$ cat config.mk
export PLATFORM = asap7
export DESIGN_NAME = mem_wb_stage
export DESIGN_NICKNAME = d
export VERILOG_FILES = /design/src/rtl/mem_wb_stage.sv
export SDC_FILE = /design/constraint.sdc
export NUM_CORES = 1
export LEC_CHECK = 0
export ABC_CLOCK_PERIOD_IN_PS = 360
export BUFFER_PORTS_ARGS = -buffer_cell BUFx2_ASAP7_75t_R
export CAP_MARGIN = 5
export CORE_MARGIN = 1
export CORE_UTILIZATION = 55
export CORNER = BC
export CTS_CLUSTER_DIAMETER = 20
export DETAILED_ROUTE_END_ITERATION = 8
export PLACE_DENSITY = 0.87
export SLEW_MARGIN = 5
export SYNTH_ARGS = -nofsm -noshare
export SYNTH_HDL_FRONTEND = slang
export SYNTH_SLANG_ARGS = --single-unit
$ cat constraint.sdc
# times in ps, capacitances in fF
create_clock -name clk -period 360 [get_ports clk]
set_clock_uncertainty 20 [all_clocks]
set_input_delay 72 -clock clk [delete_from_list [all_inputs] [get_ports clk]]
set_output_delay 72 -clock clk [all_outputs]
set_load 2 [all_outputs]
$ cat src/rtl/mem_wb_stage.sv
// mem_wb_stage: MEM/WB pipeline register and write-back formatter (RV64).
//
// Captures memory-stage results on the rising edge of clk, extracts and
// extends load data from the naturally aligned doubleword returned by data
// memory, selects the write-back source and drives the register file write
// port one cycle later.  (regWrite, writeRegister, writeData) doubles as the
// forwarding source for earlier stages.
//
// Ports:
//   clk, rst            clock, synchronous active-high reset
//   stall, flush        hold stage / squash stage into a bubble (flush wins)
//   inValid             MEM slot holds a real instruction
//   inRegWrite          instruction writes rd
//   inMemToReg[1:0]     00 ALU, 01 load, 10 PC+4, 11 reserved (writes 0)
//   inFunct3[2:0]       load type (only meaningful for inMemToReg=01)
//   inRd                destination register
//   inAluResult         ALU result / load effective address
//   inMemData           aligned doubleword read from data memory
//   inPcPlus4           link value
//   regWrite            register file write enable
//   writeRegister       register file write address
//   writeData           register file write data
//   wbValid             stage holds a valid instruction
//   loadFault           captured load was misaligned or had funct3=111
//   retireCount[63:0]   retired-instruction counter (wraps)
//
// Handshake: there is no valid/ready back-pressure here.  A slot is taken on
// every rising edge unless stall holds it; inValid qualifies the slot and
// wbValid reports it, and flush or rst replace it with a bubble.
module mem_wb_stage #(
  parameter int XLEN   = 64,
  parameter int REG_AW = 5
) (
  input  logic              clk,
  input  logic              rst,
  input  logic              stall,
  input  logic              flush,
  input  logic              inValid,
  input  logic              inRegWrite,
  input  logic [1:0]        inMemToReg,
  input  logic [2:0]        inFunct3,
  input  logic [REG_AW-1:0] inRd,
  input  logic [XLEN-1:0]   inAluResult,
  input  logic [XLEN-1:0]   inMemData,
  input  logic [XLEN-1:0]   inPcPlus4,
  output logic              regWrite,
  output logic [REG_AW-1:0] writeRegister,
  output logic [XLEN-1:0]   writeData,
  output logic              wbValid,
  output logic              loadFault,
  output logic [63:0]       retireCount
);

  logic              reg_write_q,      reg_write_d;
  logic [REG_AW-1:0] write_register_q, write_register_d;
  logic [XLEN-1:0]   write_data_q,     write_data_d;
  logic              wb_valid_q,       wb_valid_d;
  logic              load_fault_q,     load_fault_d;
  logic [63:0]       retire_count_q,   retire_count_d;

  // Load formatting
  logic [2:0]      off;
  logic [XLEN-1:0] shifted;
  logic            fmt_fault;
  logic [XLEN-1:0] load_data;
  logic [XLEN-1:0] wb_src;

  always_comb begin
    off     = inAluResult[2:0];
    // Move the addressed field down to bit 0 so every width extends from LSB.
    shifted = inMemData >> {off, 3'b000};

    fmt_fault = 1'b0;
    case (inFunct3)
      3'b000, 3'b100: fmt_fault = 1'b0;
      3'b001, 3'b101: fmt_fault = off[0];
      3'b010, 3'b110: fmt_fault = |off[1:0];
      3'b011:         fmt_fault = |off;
      default:        fmt_fault = 1'b1;  // funct3=111 is not a load
    endcase

    load_data = '0;
    case (inFunct3)
      3'b000:  load_data = {{(XLEN-8){shifted[7]}},   shifted[7:0]};
      3'b001:  load_data = {{(XLEN-16){shifted[15]}}, shifted[15:0]};
      3'b010:  load_data = {{(XLEN-32){shifted[31]}}, shifted[31:0]};
      3'b011:  load_data = shifted;
      3'b100:  load_data = {{(XLEN-8){1'b0}},  shifted[7:0]};
      3'b101:  load_data = {{(XLEN-16){1'b0}}, shifted[15:0]};
      3'b110:  load_data = {{(XLEN-32){1'b0}}, shifted[31:0]};
      default: load_data = '0;
    endcase
    if (fmt_fault) load_data = '0;

    wb_src = '0;
    case (inMemToReg)
      2'b00:   wb_src = inAluResult;
      2'b01:   wb_src = load_data;
      2'b10:   wb_src = inPcPlus4;
      default: wb_src = '0;
    endcase
  end

  // Next-state: reset > flush > stall > normal capture
  always_comb begin
    reg_write_d      = reg_write_q;
    write_register_d = write_register_q;
    write_data_d     = write_data_q;
    wb_valid_d       = wb_valid_q;
    load_fault_d     = load_fault_q;
    retire_count_d   = retire_count_q;

    if (rst) begin
      reg_write_d      = 1'b0;
      write_register_d = '0;
      write_data_d     = '0;
      wb_valid_d       = 1'b0;
      load_fault_d     = 1'b0;
      retire_count_d   = '0;
    end else if (flush) begin
      // Bubble; the retire count is architectural and survives a flush.
      reg_write_d      = 1'b0;
      write_register_d = '0;
      write_data_d     = '0;
      wb_valid_d       = 1'b0;
      load_fault_d     = 1'b0;
    end else if (!stall) begin
      load_fault_d     = inValid & (inMemToReg == 2'b01) & fmt_fault;
      wb_valid_d       = inValid;
      // x0 is never written, and a faulting load must not update rd.
      reg_write_d      = inValid & inRegWrite & (inRd != '0) & ~load_fault_d;
      write_register_d = inRd;
      write_data_d     = wb_src;
      if (inValid && !load_fault_d) retire_count_d = retire_count_q + 64'd1;
    end
  end

  always_ff @(posedge clk) begin
    reg_write_q      <= reg_write_d;
    write_register_q <= write_register_d;
    write_data_q     <= write_data_d;
    wb_valid_q       <= wb_valid_d;
    load_fault_q     <= load_fault_d;
    retire_count_q   <= retire_count_d;
  end

  assign regWrite      = reg_write_q;
  assign writeRegister = write_register_q;
  assign writeData     = write_data_q;
  assign wbValid       = wb_valid_q;
  assign loadFault     = load_fault_q;
  assign retireCount   = retire_count_q;

endmodule

==> results.sh, run 1 <==
export IMPL_outcome="complete, no violations"
export IMPL_yosys_area_share_simple_pct=27.5
export IMPL_yosys_cell_types_count=30
export IMPL_synth_seq_cells=136
export IMPL_m3_usage_pct=31.0
export IMPL_ys_flop_type="DFFHQNx1"
export IMPL_avgSynthCellArea_um2=0.111
export IMPL_detail_route_antenna_nets=0
export IMPL_cts_sinks=136
export IMPL_yosys_warnings=1
export IMPL_power_leakage_nw=123
export IMPL_synth_seq_area_share_pct=24.7
export IMPL_p_int_mw=1.23
export IMPL_synth_top_area_cell="DFFHQNx1"
export IMPL_async_flop_share_pct=0
export IMPL_n_antenna_cell=0
export IMPL_detailed_place_hpwl_um=3560
export IMPL_die_h_um=19.1
export IMPL_critPathMaxStageDelay_ps=51
export IMPL_postCtsSetupRepairBufs=0
export IMPL_synth_xor_area_share_pct=2.89
export IMPL_crit_required_ps=392
export IMPL_finalCritPeriodShare_pct=85.2
export IMPL_drive_gt1_share_pct=45.9
export IMPL_slew_viol_final=0
export IMPL_synth_comb_area_leader="compound AO/OA/AOI/OAI gates"
export IMPL_synth_area_um2=161
export IMPL_slew_headroom_pct=50.7
export IMPL_cts_root_buf="BUFx4"
export IMPL_yosys_top_cells_count="INVx1 (203), AO21x1 (180), AND2x2 (136), DFFHQNx1 (136), OA211x2 (113)"
export IMPL_critical_path_top_delay_family="simple AND/OR/NAND/NOR gates"
export IMPL_cp_num_buf_inv=0
export IMPL_min_period_ps=307
export IMPL_grt_pass1_vias=13500
export IMPL_critical_path_top_cell_by_count="OR5x1"
export IMPL_synth_top_area_share_pct=24.7
export IMPL_worstPathCellList="OR5x1, OR5x1, AO21x2, OR4x1, OR5x1, OAI21x1"
export IMPL_place_ws_ps=26.8
export IMPL_num_rows=63
export IMPL_insertion_delay_ps=64
export IMPL_ys_top_cells_by_area="DFFHQNx1 (25%), AO21x1 (9.8%), OA211x2 (8.2%), AND2x2 (7.4%), INVx1 (5.5%)"
export IMPL_clock_fmax_mhz=3260
export IMPL_synthAdderAreaFrac_pct=0
export IMPL_drt_total_wl_um=4590
export IMPL_fin_ws_ps=53.3
export IMPL_final_cells=1864
export IMPL_setup_tns_ps=0
export IMPL_drt_pass1_iter_count=4
export IMPL_fin_util_pct=65.7
export IMPL_dieArea_um2=365
export IMPL_p_sw_share_pct=28.3
export IMPL_slowest_stage="OR4x1"
export IMPL_grtUsagem4_pct=6.13
export IMPL_synth_fp_nets=1658
export IMPL_critical_path_startpoint_type="flop"
export IMPL_final_hold_viol_count=0
export IMPL_cts_tree="done"
export IMPL_synth_compound_area_share_pct=33.9
export IMPL_dp_cells=1832
export IMPL_p_comb_share_pct=23.1
export IMPL_path_clk_slew_ps=13
export IMPL_vdd_drop_max_uv=4820
export IMPL_overflow=0
export IMPL_num_vias=14900
export IMPL_grt_max_degree=84
export IMPL_end_kind="flop"
export IMPL_area_delta_synth_final_pct=18.7
export IMPL_cts_resized=0
export IMPL_grtUsagem2_pct=30.2
export IMPL_tightest_slew_ps=158
export IMPL_r2r_slack_ps=53
export IMPL_rsz0062_at_grt="false"
export IMPL_power_density_nw_per_um2=8960
export IMPL_cts_buffers=17
export IMPL_critPathMaxFanout=15
export IMPL_holdBufCountCts=0
export IMPL_io_pins=344
export IMPL_grt_usage_pct=14.8
export IMPL_numPortBuffers=343
export IMPL_p_seq_share_pct=34.5
export IMPL_nNetsFinal=1933
export IMPL_h_tree_depth=4
export IMPL_cp_arrival_ps=339
export IMPL_syn_inst=1450
export IMPL_grt_first_pass_wirelength_um=6920
export IMPL_pwr_share_clk_pct=42.4
export IMPL_p_sw_uw=483
export IMPL_via_per_inst=8.00
export IMPL_whs_ps=15.3
export IMPL_die_width_um=19.1
export IMPL_drv_cap=0
export IMPL_routedWlPerCell_um=2.46
export IMPL_gp_congestion=0.585
export IMPL_clockBufferDepth=2
export IMPL_hp_class="input port to flop"
export IMPL_setup_viol=0
export IMPL_synth_most_common_cell="INVx1"
export IMPL_grt_busiest_layer="M3"
export IMPL_start_util_pct=55.4
export IMPL_core_area_um2=290
export IMPL_drc=0
export IMPL_drt_iter0_drc=671
export IMPL_critPathKind="flop to flop"
power by group through the flow:
stage          logic, mW  clock network, mW  registers [mW]
2_1_floorplan      0.289                  0           0.608
3_3_place_gp       0.386                  0           0.608
3_5_place_dp       0.389                  0           0.608
4_1_cts            0.390              0.724           0.591
5_1_grt            0.407              0.741           0.590
6_report           0.396              0.724           0.590
kinds of logic (layout without fill, tap and decap cells):
logic type,after synthesis,after routing
compound gates,497,497
xor+xnor,29,29
buf+inv,320,608
simple gates,468,468
flops,136,136
area by class of cell:
cell class / count / area [µm²]
multi-input cells: 994 / 103
well taps: 126 / 3.67
clock inverters: 9 / 1.85
clock buffers: 23 / 5.31
inverters: 203 / 8.89
repair buffers: 373 / 28.0
flip-flops and latches: 136 / 39.7
fillers: 1538 / 99.5
final timing paths:
path / startpoint / endpoint / cells after the start
setup / recovery: retireCount[3] / retireCount[49] / 6
hold / removal: inRegWrite / regWrite / 3
setup reg to reg: retireCount[3] / retireCount[49] / 6
hold reg to reg: retireCount[63] / retireCount[63] / 2
sequential cells by signal, summed over array words and instances (netlist names):
| name | cells |
|---|---|
| retireCount | 64 |
| writeRegister | 5 |
| writeData | 64 |
| wbValid | 1 |
| loadFault | 1 |
| regWrite | 1 |
worst min-delay path, delay by kind of cell:
| family | cells | cell delay, ps |
|---|---|---|
| buf+inv | 1 | 11 |
| simple gates | 1 | 13 |
| compound gates | 1 | 15 |
stage by stage:
step                instance area, µm²  power (mW)
finish                             191        1.71
global route                       191        1.74
detailed placement                 184       0.998
CTS                                191        1.70
floorplan                          161       0.897
global placement                   184       0.994
cell usage in the layout, fill, tap and decap left out, types with 4 or more instances in the layout:
cell | Yosys | layout
AND2x2 | 136 | 136
NOR3x1 | 11 | 11
BUFx24 | 0 | 4
OR3x1 | 52 | 52
AOI21x1 | 39 | 39
AO221x1 | 15 | 15
NOR2x1 | 27 | 27
OA211x2 | 113 | 113
OR4x1 | 86 | 86
AO21x1 | 180 | 180
AND4x1 | 5 | 5
OA21x2 | 79 | 79
OR5x1 | 36 | 36
DFFHQNx1 | 136 | 136
AND3x1 | 26 | 26
NAND2x1 | 61 | 61
BUFx10 | 0 | 16
BUFx2 | 110 | 344
BUFx3 | 5 | 23
BUFx6f | 1 | 7
XNOR2x2 | 29 | 29
OR2x2 | 27 | 27
OAI21x1 | 29 | 29
INVx1 | 203 | 202
AOI211x1 | 32 | 32
routing by layer:
layer | wire, µm | part of all wire [%]
M7 | 0 | 0
M2 | 1400 | 31
M4 | 697 | 15
M3 | 2260 | 49
M6 | 0 | 0
M5 | 230 | 5.0
Power figures use the tool's default switching activity.
==> run 2, diff against run 1 <==
- CORE_MARGIN: 1 -> default
- CTS_BUF_LIST: default -> BUFx8_ASAP7_75t_R
==> run 2 against run 1 <==
Effect of this change:
- register-to-register slack is essentially flat
- combinational power is essentially flat
- die area is the same
- critical path type unchanged
- largest cell class unchanged
==> results.sh, run 2 (synthesized netlist as in run 1, its figures left out) <==
export IMPL_outcome="complete, no violations"
export IMPL_p_comb_share_pct=26.2
export IMPL_clockBufferDepth=2
export IMPL_num_rows=63
export IMPL_slew_headroom_pct=50.6
export IMPL_die_width_um=19.1
export IMPL_critPathKind="flop to flop"
export IMPL_drt_iter0_drc=620
export IMPL_mostFrequentLayoutCells="BUFx2 (343), INVx1 (203), AO21x1 (180)"
export IMPL_die_h_um=19.1
export IMPL_cts_sinks=136
export IMPL_holdBufCountCts=0
export IMPL_hp_class="flop to flop"
export IMPL_slew_viol_final=0
export IMPL_power_density_nw_per_um2=7990
export IMPL_n_antenna_cell=0
export IMPL_slowest_stage="OR4x1"
export IMPL_drt_pass1_iter_count=6
export IMPL_gp_congestion=0.585
export IMPL_final_cells=1864
export IMPL_setup_viol=0
export IMPL_path_clk_slew_ps=15
export IMPL_cts_tree="done"
export IMPL_routedWlPerCell_um=2.46
export IMPL_p_sw_share_pct=31.2
export IMPL_detail_route_antenna_nets=0
export IMPL_drive_gt1_share_pct=45.8
export IMPL_wl_m2_um=1420
export IMPL_detailed_place_hpwl_um=3560
export IMPL_whs_ps=28.7
export IMPL_area_delta_synth_final_pct=17.6
export IMPL_tightest_slew_ps=158
export IMPL_grt_usage_pct=14.7
export IMPL_grt_first_pass_wirelength_um=6900
export IMPL_r2r_slack_ps=53
export IMPL_h_tree_depth=4
export IMPL_cts_resized=0
export IMPL_rsz0062_at_grt="false"
export IMPL_critPathMaxFanout=15
export IMPL_drt_total_wl_um=4580
export IMPL_critical_path_top_cell_by_count="OR5x1"
export IMPL_critical_path_top_delay_family="simple AND/OR/NAND/NOR gates"
export IMPL_core_area_um2=290
export IMPL_end_kind="flop"
export IMPL_p_seq_share_pct=39.0
export IMPL_clock_fmax_mhz=3260
export IMPL_overflow=0
export IMPL_cts_root_buf="BUFx8"
export IMPL_setup_tns_ps=0
export IMPL_via_per_inst=8.01
export IMPL_numPortBuffers=343
export IMPL_final_common_cell="BUFx2"
export IMPL_p_sw_uw=472
export IMPL_io_pins=344
export IMPL_dieArea_um2=365
export IMPL_postPlaceCellArea_um2=184
export IMPL_final_hold_viol_count=0
export IMPL_insertion_delay_ps=49
export IMPL_min_period_ps=307
export IMPL_p_int_mw=1.04
export IMPL_finalCritPeriodShare_pct=85.3
export IMPL_drc=0
export IMPL_crit_required_ps=379
export IMPL_nNetsFinal=1933
export IMPL_cts_buffers=17
export IMPL_postCtsSetupRepairBufs=0
export IMPL_power_leakage_nw=121
export IMPL_cp_num_buf_inv=0
export IMPL_grt_max_degree=84
export IMPL_m3_length_um=2250
export IMPL_finalPower_mw=1.51
export IMPL_m4_length_um=678
export IMPL_num_vias=14900
export IMPL_grt_pass1_vias=13500
export IMPL_pwr_share_clk_pct=34.8
export IMPL_dp_cells=1832
export IMPL_cp_arrival_ps=326
export IMPL_drv_cap=0
export IMPL_critical_path_startpoint_type="flop"
export IMPL_worstPathCellList="OR5x1, OR5x1, AO21x2, OR4x1, OR5x1, OAI21x1"
export IMPL_start_util_pct=55.4
export IMPL_critPathMaxStageDelay_ps=51
export IMPL_design_area_um2=189
export IMPL_vdd_drop_max_uv=4430
## run 2: cell count changes in the layout (fill, tap and decap cells not counted)
cell	previous run	this run
BUFx10	16	0
BUFx4f	1	0
BUFx2	344	343
INVx4	0	4
BUFx24	4	0
BUFx4	1	0
BUFx8	0	18
INVx1	202	203
## run 2: power by group through the flow
stage / clock (mW) / combinational [mW] / sequential (mW)
6_report: 0.525 / 0.396 / 0.589
5_1_grt: 0.543 / 0.407 / 0.589
4_1_cts: 0.526 / 0.390 / 0.590
3_5_place_dp: 0 / 0.389 / 0.608
3_3_place_gp: 0 / 0.386 / 0.608
2_1_floorplan: 0 / 0.289 / 0.608
## run 2: final cells by class
cell class,instances,area (µm²)
Multi-Input combinational cell,994,103
Fill cell,1555,101
Sequential cell,136,39.7
Timing Repair Buffer,373,28.0
Inverter,203,8.89
Tap cell,126,3.67
Clock buffer,18,3.15
Clock inverter,14,2.25
## run 2: through the flow
stage	setup slack, ps	utilization (%)
floorplan	51.7	-
global placement	29.1	63.3
detailed placement	26.8	63.3
CTS	53.5	65.1
global route	46.5	65.1
finish	52.8	65.1
## run 2: path summary, 6_finish.rpt
kind	from	to	cells after the start
worst max-delay path	retireCount[3]	retireCount[49]	6
worst min-delay path	retireCount[63]	retireCount[63]	2
worst max register to register	retireCount[3]	retireCount[49]	6
worst min register to register	retireCount[63]	retireCount[63]	2
## run 2: routing by layer
metal	global-route usage [%]	up-vias	part of all wire (%)
M1	-	5657	-
M2	30.3	7653	31
M3	31.0	1355	49
M4	5.96	262	15
M5	4.32	0	5.1
M6	0	0	0
M7	0	-	0
## run 2: worst min-delay path: cells and delay by family, from the launching register on
kind,cells,cell delay (ps)
and+or+nand+nor,1,12
DFF,1,42
AOI/OAI and AO/OA,1,7
==> run 3, diff against run 2 <==
- CAP_MARGIN: 5 -> default
- GPL_TIMING_DRIVEN: default -> 0
==> run 3 against run 2 <==
Effect of this change:
- via count up 4.7%
- largest cell class unchanged
- total power is 0.29% higher
- register-to-register slack about the same
- cell count is 4.4% higher
- non-clock buffer count increased by 82
- hold slack gained 0.89 ps
- combinational power is 4% higher
==> results.sh, run 3 (synthesized netlist as in run 1, its figures left out) <==
export IMPL_outcome="complete, no violations"
export IMPL_area_delta_synth_final_pct=20.8
export IMPL_critPathMaxFanout=10
export IMPL_grt_max_degree=17
export IMPL_overflow=0
export IMPL_clockBufferDepth=2
export IMPL_grt_usage_pct=16.0
export IMPL_setup_viol=0
export IMPL_routedWlPerCell_um=2.55
export IMPL_dieArea_um2=365
export IMPL_mostFrequentLayoutCells="BUFx2 (448), INVx1 (204), AO21x1 (180)"
export IMPL_io_pins=344
export IMPL_m3_usage_pct=33.0
export IMPL_finalCritPeriodShare_pct=85.5
export IMPL_cts_resized=0
export IMPL_holdBufCountCts=0
export IMPL_slew_headroom_pct=78.2
export IMPL_final_common_cell="BUFx2"
export IMPL_power_density_nw_per_um2=7800
export IMPL_drive_gt1_share_pct=48.2
export IMPL_setup_tns_ps=0
export IMPL_hp_class="input port to flop"
export IMPL_drt_total_wl_um=4970
export IMPL_cts_tree="done"
export IMPL_gp_congestion=0.658
export IMPL_num_rows=63
export IMPL_final_hold_viol_count=0
export IMPL_die_h_um=19.1
export IMPL_rsz0062_at_grt="false"
export IMPL_detail_route_antenna_nets=0
export IMPL_cts_sinks=136
export IMPL_critical_path_top_cell_by_count="OR4x1"
export IMPL_cp_arrival_ps=329
export IMPL_cts_root_buf="BUFx8"
export IMPL_wl_m2_um=1490
export IMPL_die_width_um=19.1
export IMPL_tightest_slew_ps=69.9
export IMPL_grt_pass1_vias=14400
export IMPL_num_vias=15600
export IMPL_drc=0
export IMPL_path_clk_slew_ps=14
export IMPL_via_per_inst=8.03
export IMPL_slew_viol_final=0
export IMPL_worstPathCellList="OR4x1, OR4x1, OR5x1, BUFx3, OR4x1, XNOR2x2, AND2x2"
export IMPL_crit_required_ps=381
export IMPL_nNetsFinal=2015
export IMPL_start_util_pct=55.4
export IMPL_core_area_um2=290
export IMPL_end_kind="flop"
export IMPL_critical_path_startpoint_type="flop"
export IMPL_postCtsSetupRepairBufs=0
export IMPL_m4_length_um=796
export IMPL_power_leakage_nw=124
export IMPL_h_tree_depth=4
export IMPL_min_period_ps=308
export IMPL_drv_cap=0
export IMPL_drt_pass1_iter_count=5
export IMPL_clock_fmax_mhz=3250
export IMPL_grt_first_pass_wirelength_um=7380
export IMPL_grtUsagem4_pct=6.11
export IMPL_m3_length_um=2360
export IMPL_n_antenna_cell=0
export IMPL_numPortBuffers=338
export IMPL_detailed_place_hpwl_um=4110
export IMPL_grt_busiest_layer="M3"
export IMPL_drt_iter0_drc=430
export IMPL_fin_util_pct=66.9
export IMPL_vdd_drop_max_uv=3350
export IMPL_grtUsagem2_pct=32.5
export IMPL_critPathKind="flop to flop"
export IMPL_slowest_stage="DFFHQNx1"
export IMPL_cts_buffers=17
export IMPL_insertion_delay_ps=50
export IMPL_critPathMaxStageDelay_ps=50
==> run 3: changes by cell type in the layout (fill, tap and decap cells not counted), moves of 2 or more <==
cell    change
INVx4       -3
INVx5       -2
BUFx2     +105
BUFx6f      -6
INVx6       +3
INVx3       +4
BUFx3      -18
==> run 3: layout make-up <==
type	count	area (µm²)
Buffer	117	8.86
Clock buffer	17	2.97
Clock inverter	15	2.10
Fill cell	1538	96.1
Inverter	203	8.88
Multi-Input combinational cell	994	103
Sequential cell	136	39.7
Tap cell	126	3.67
Timing Repair Buffer	338	24.6
==> run 3: metrics by stage <==
step / area, µm² / hold WS [ps] / total power, mW / instances / setup WS (ps)
2_1_floorplan: 161 / 26.3 / 0.897 / 1450 / 51.7
3_3_place_gp: 189 / 28.3 / 1.01 / 1914 / 27.2
3_5_place_dp: 189 / 30.8 / 1.01 / 1914 / 25.2
4_1_cts: 194 / 28.0 / 1.51 / 1946 / 56.2
5_1_grt: 194 / 27.8 / 1.54 / 1946 / 45.6
6_report: 194 / 29.6 / 1.51 / 1946 / 52.3
==> run 3: power breakdown <==
part | switching [mW] | total [mW] | leakage (nW) | internal (mW)
clock | 0.271 | 0.515 | 3.74 | 0.244
combinational | 0.207 | 0.410 | 98.3 | 0.203
sequential | 0.00469 | 0.589 | 22.4 | 0.585
total | 0.483 | 1.51 | 124 | 1.03
==> run 3: final timing paths <==
path                     end  slack, ps             from  cells after the start
min reg2reg   retireCount[3]         31   retireCount[2]                      2
min                 regWrite         30       inRegWrite                      3
max          retireCount[50]         52  retireCount[12]                      7
max reg2reg  retireCount[50]         52  retireCount[12]                      7
==> run 3: layer usage <==
| metal | share of wire (%) | vias to the layer above |
|---|---|---|
| M1 | - | 5821 |
| M2 | 30 | 7957 |
| M3 | 48 | 1541 |
| M4 | 16 | 300 |
| M5 | 6.5 | 3 |
| M6 | 0.020 | 0 |
| M7 | 0 | - |
==> run 3: worst max-delay path, delay by kind of cell (launching register included) <==
family	cells	cell delay (ps)
AND/OR/NAND/NOR	5	176
flip-flops	1	50
buffers and inverters	1	25
XOR/XNOR	1	25
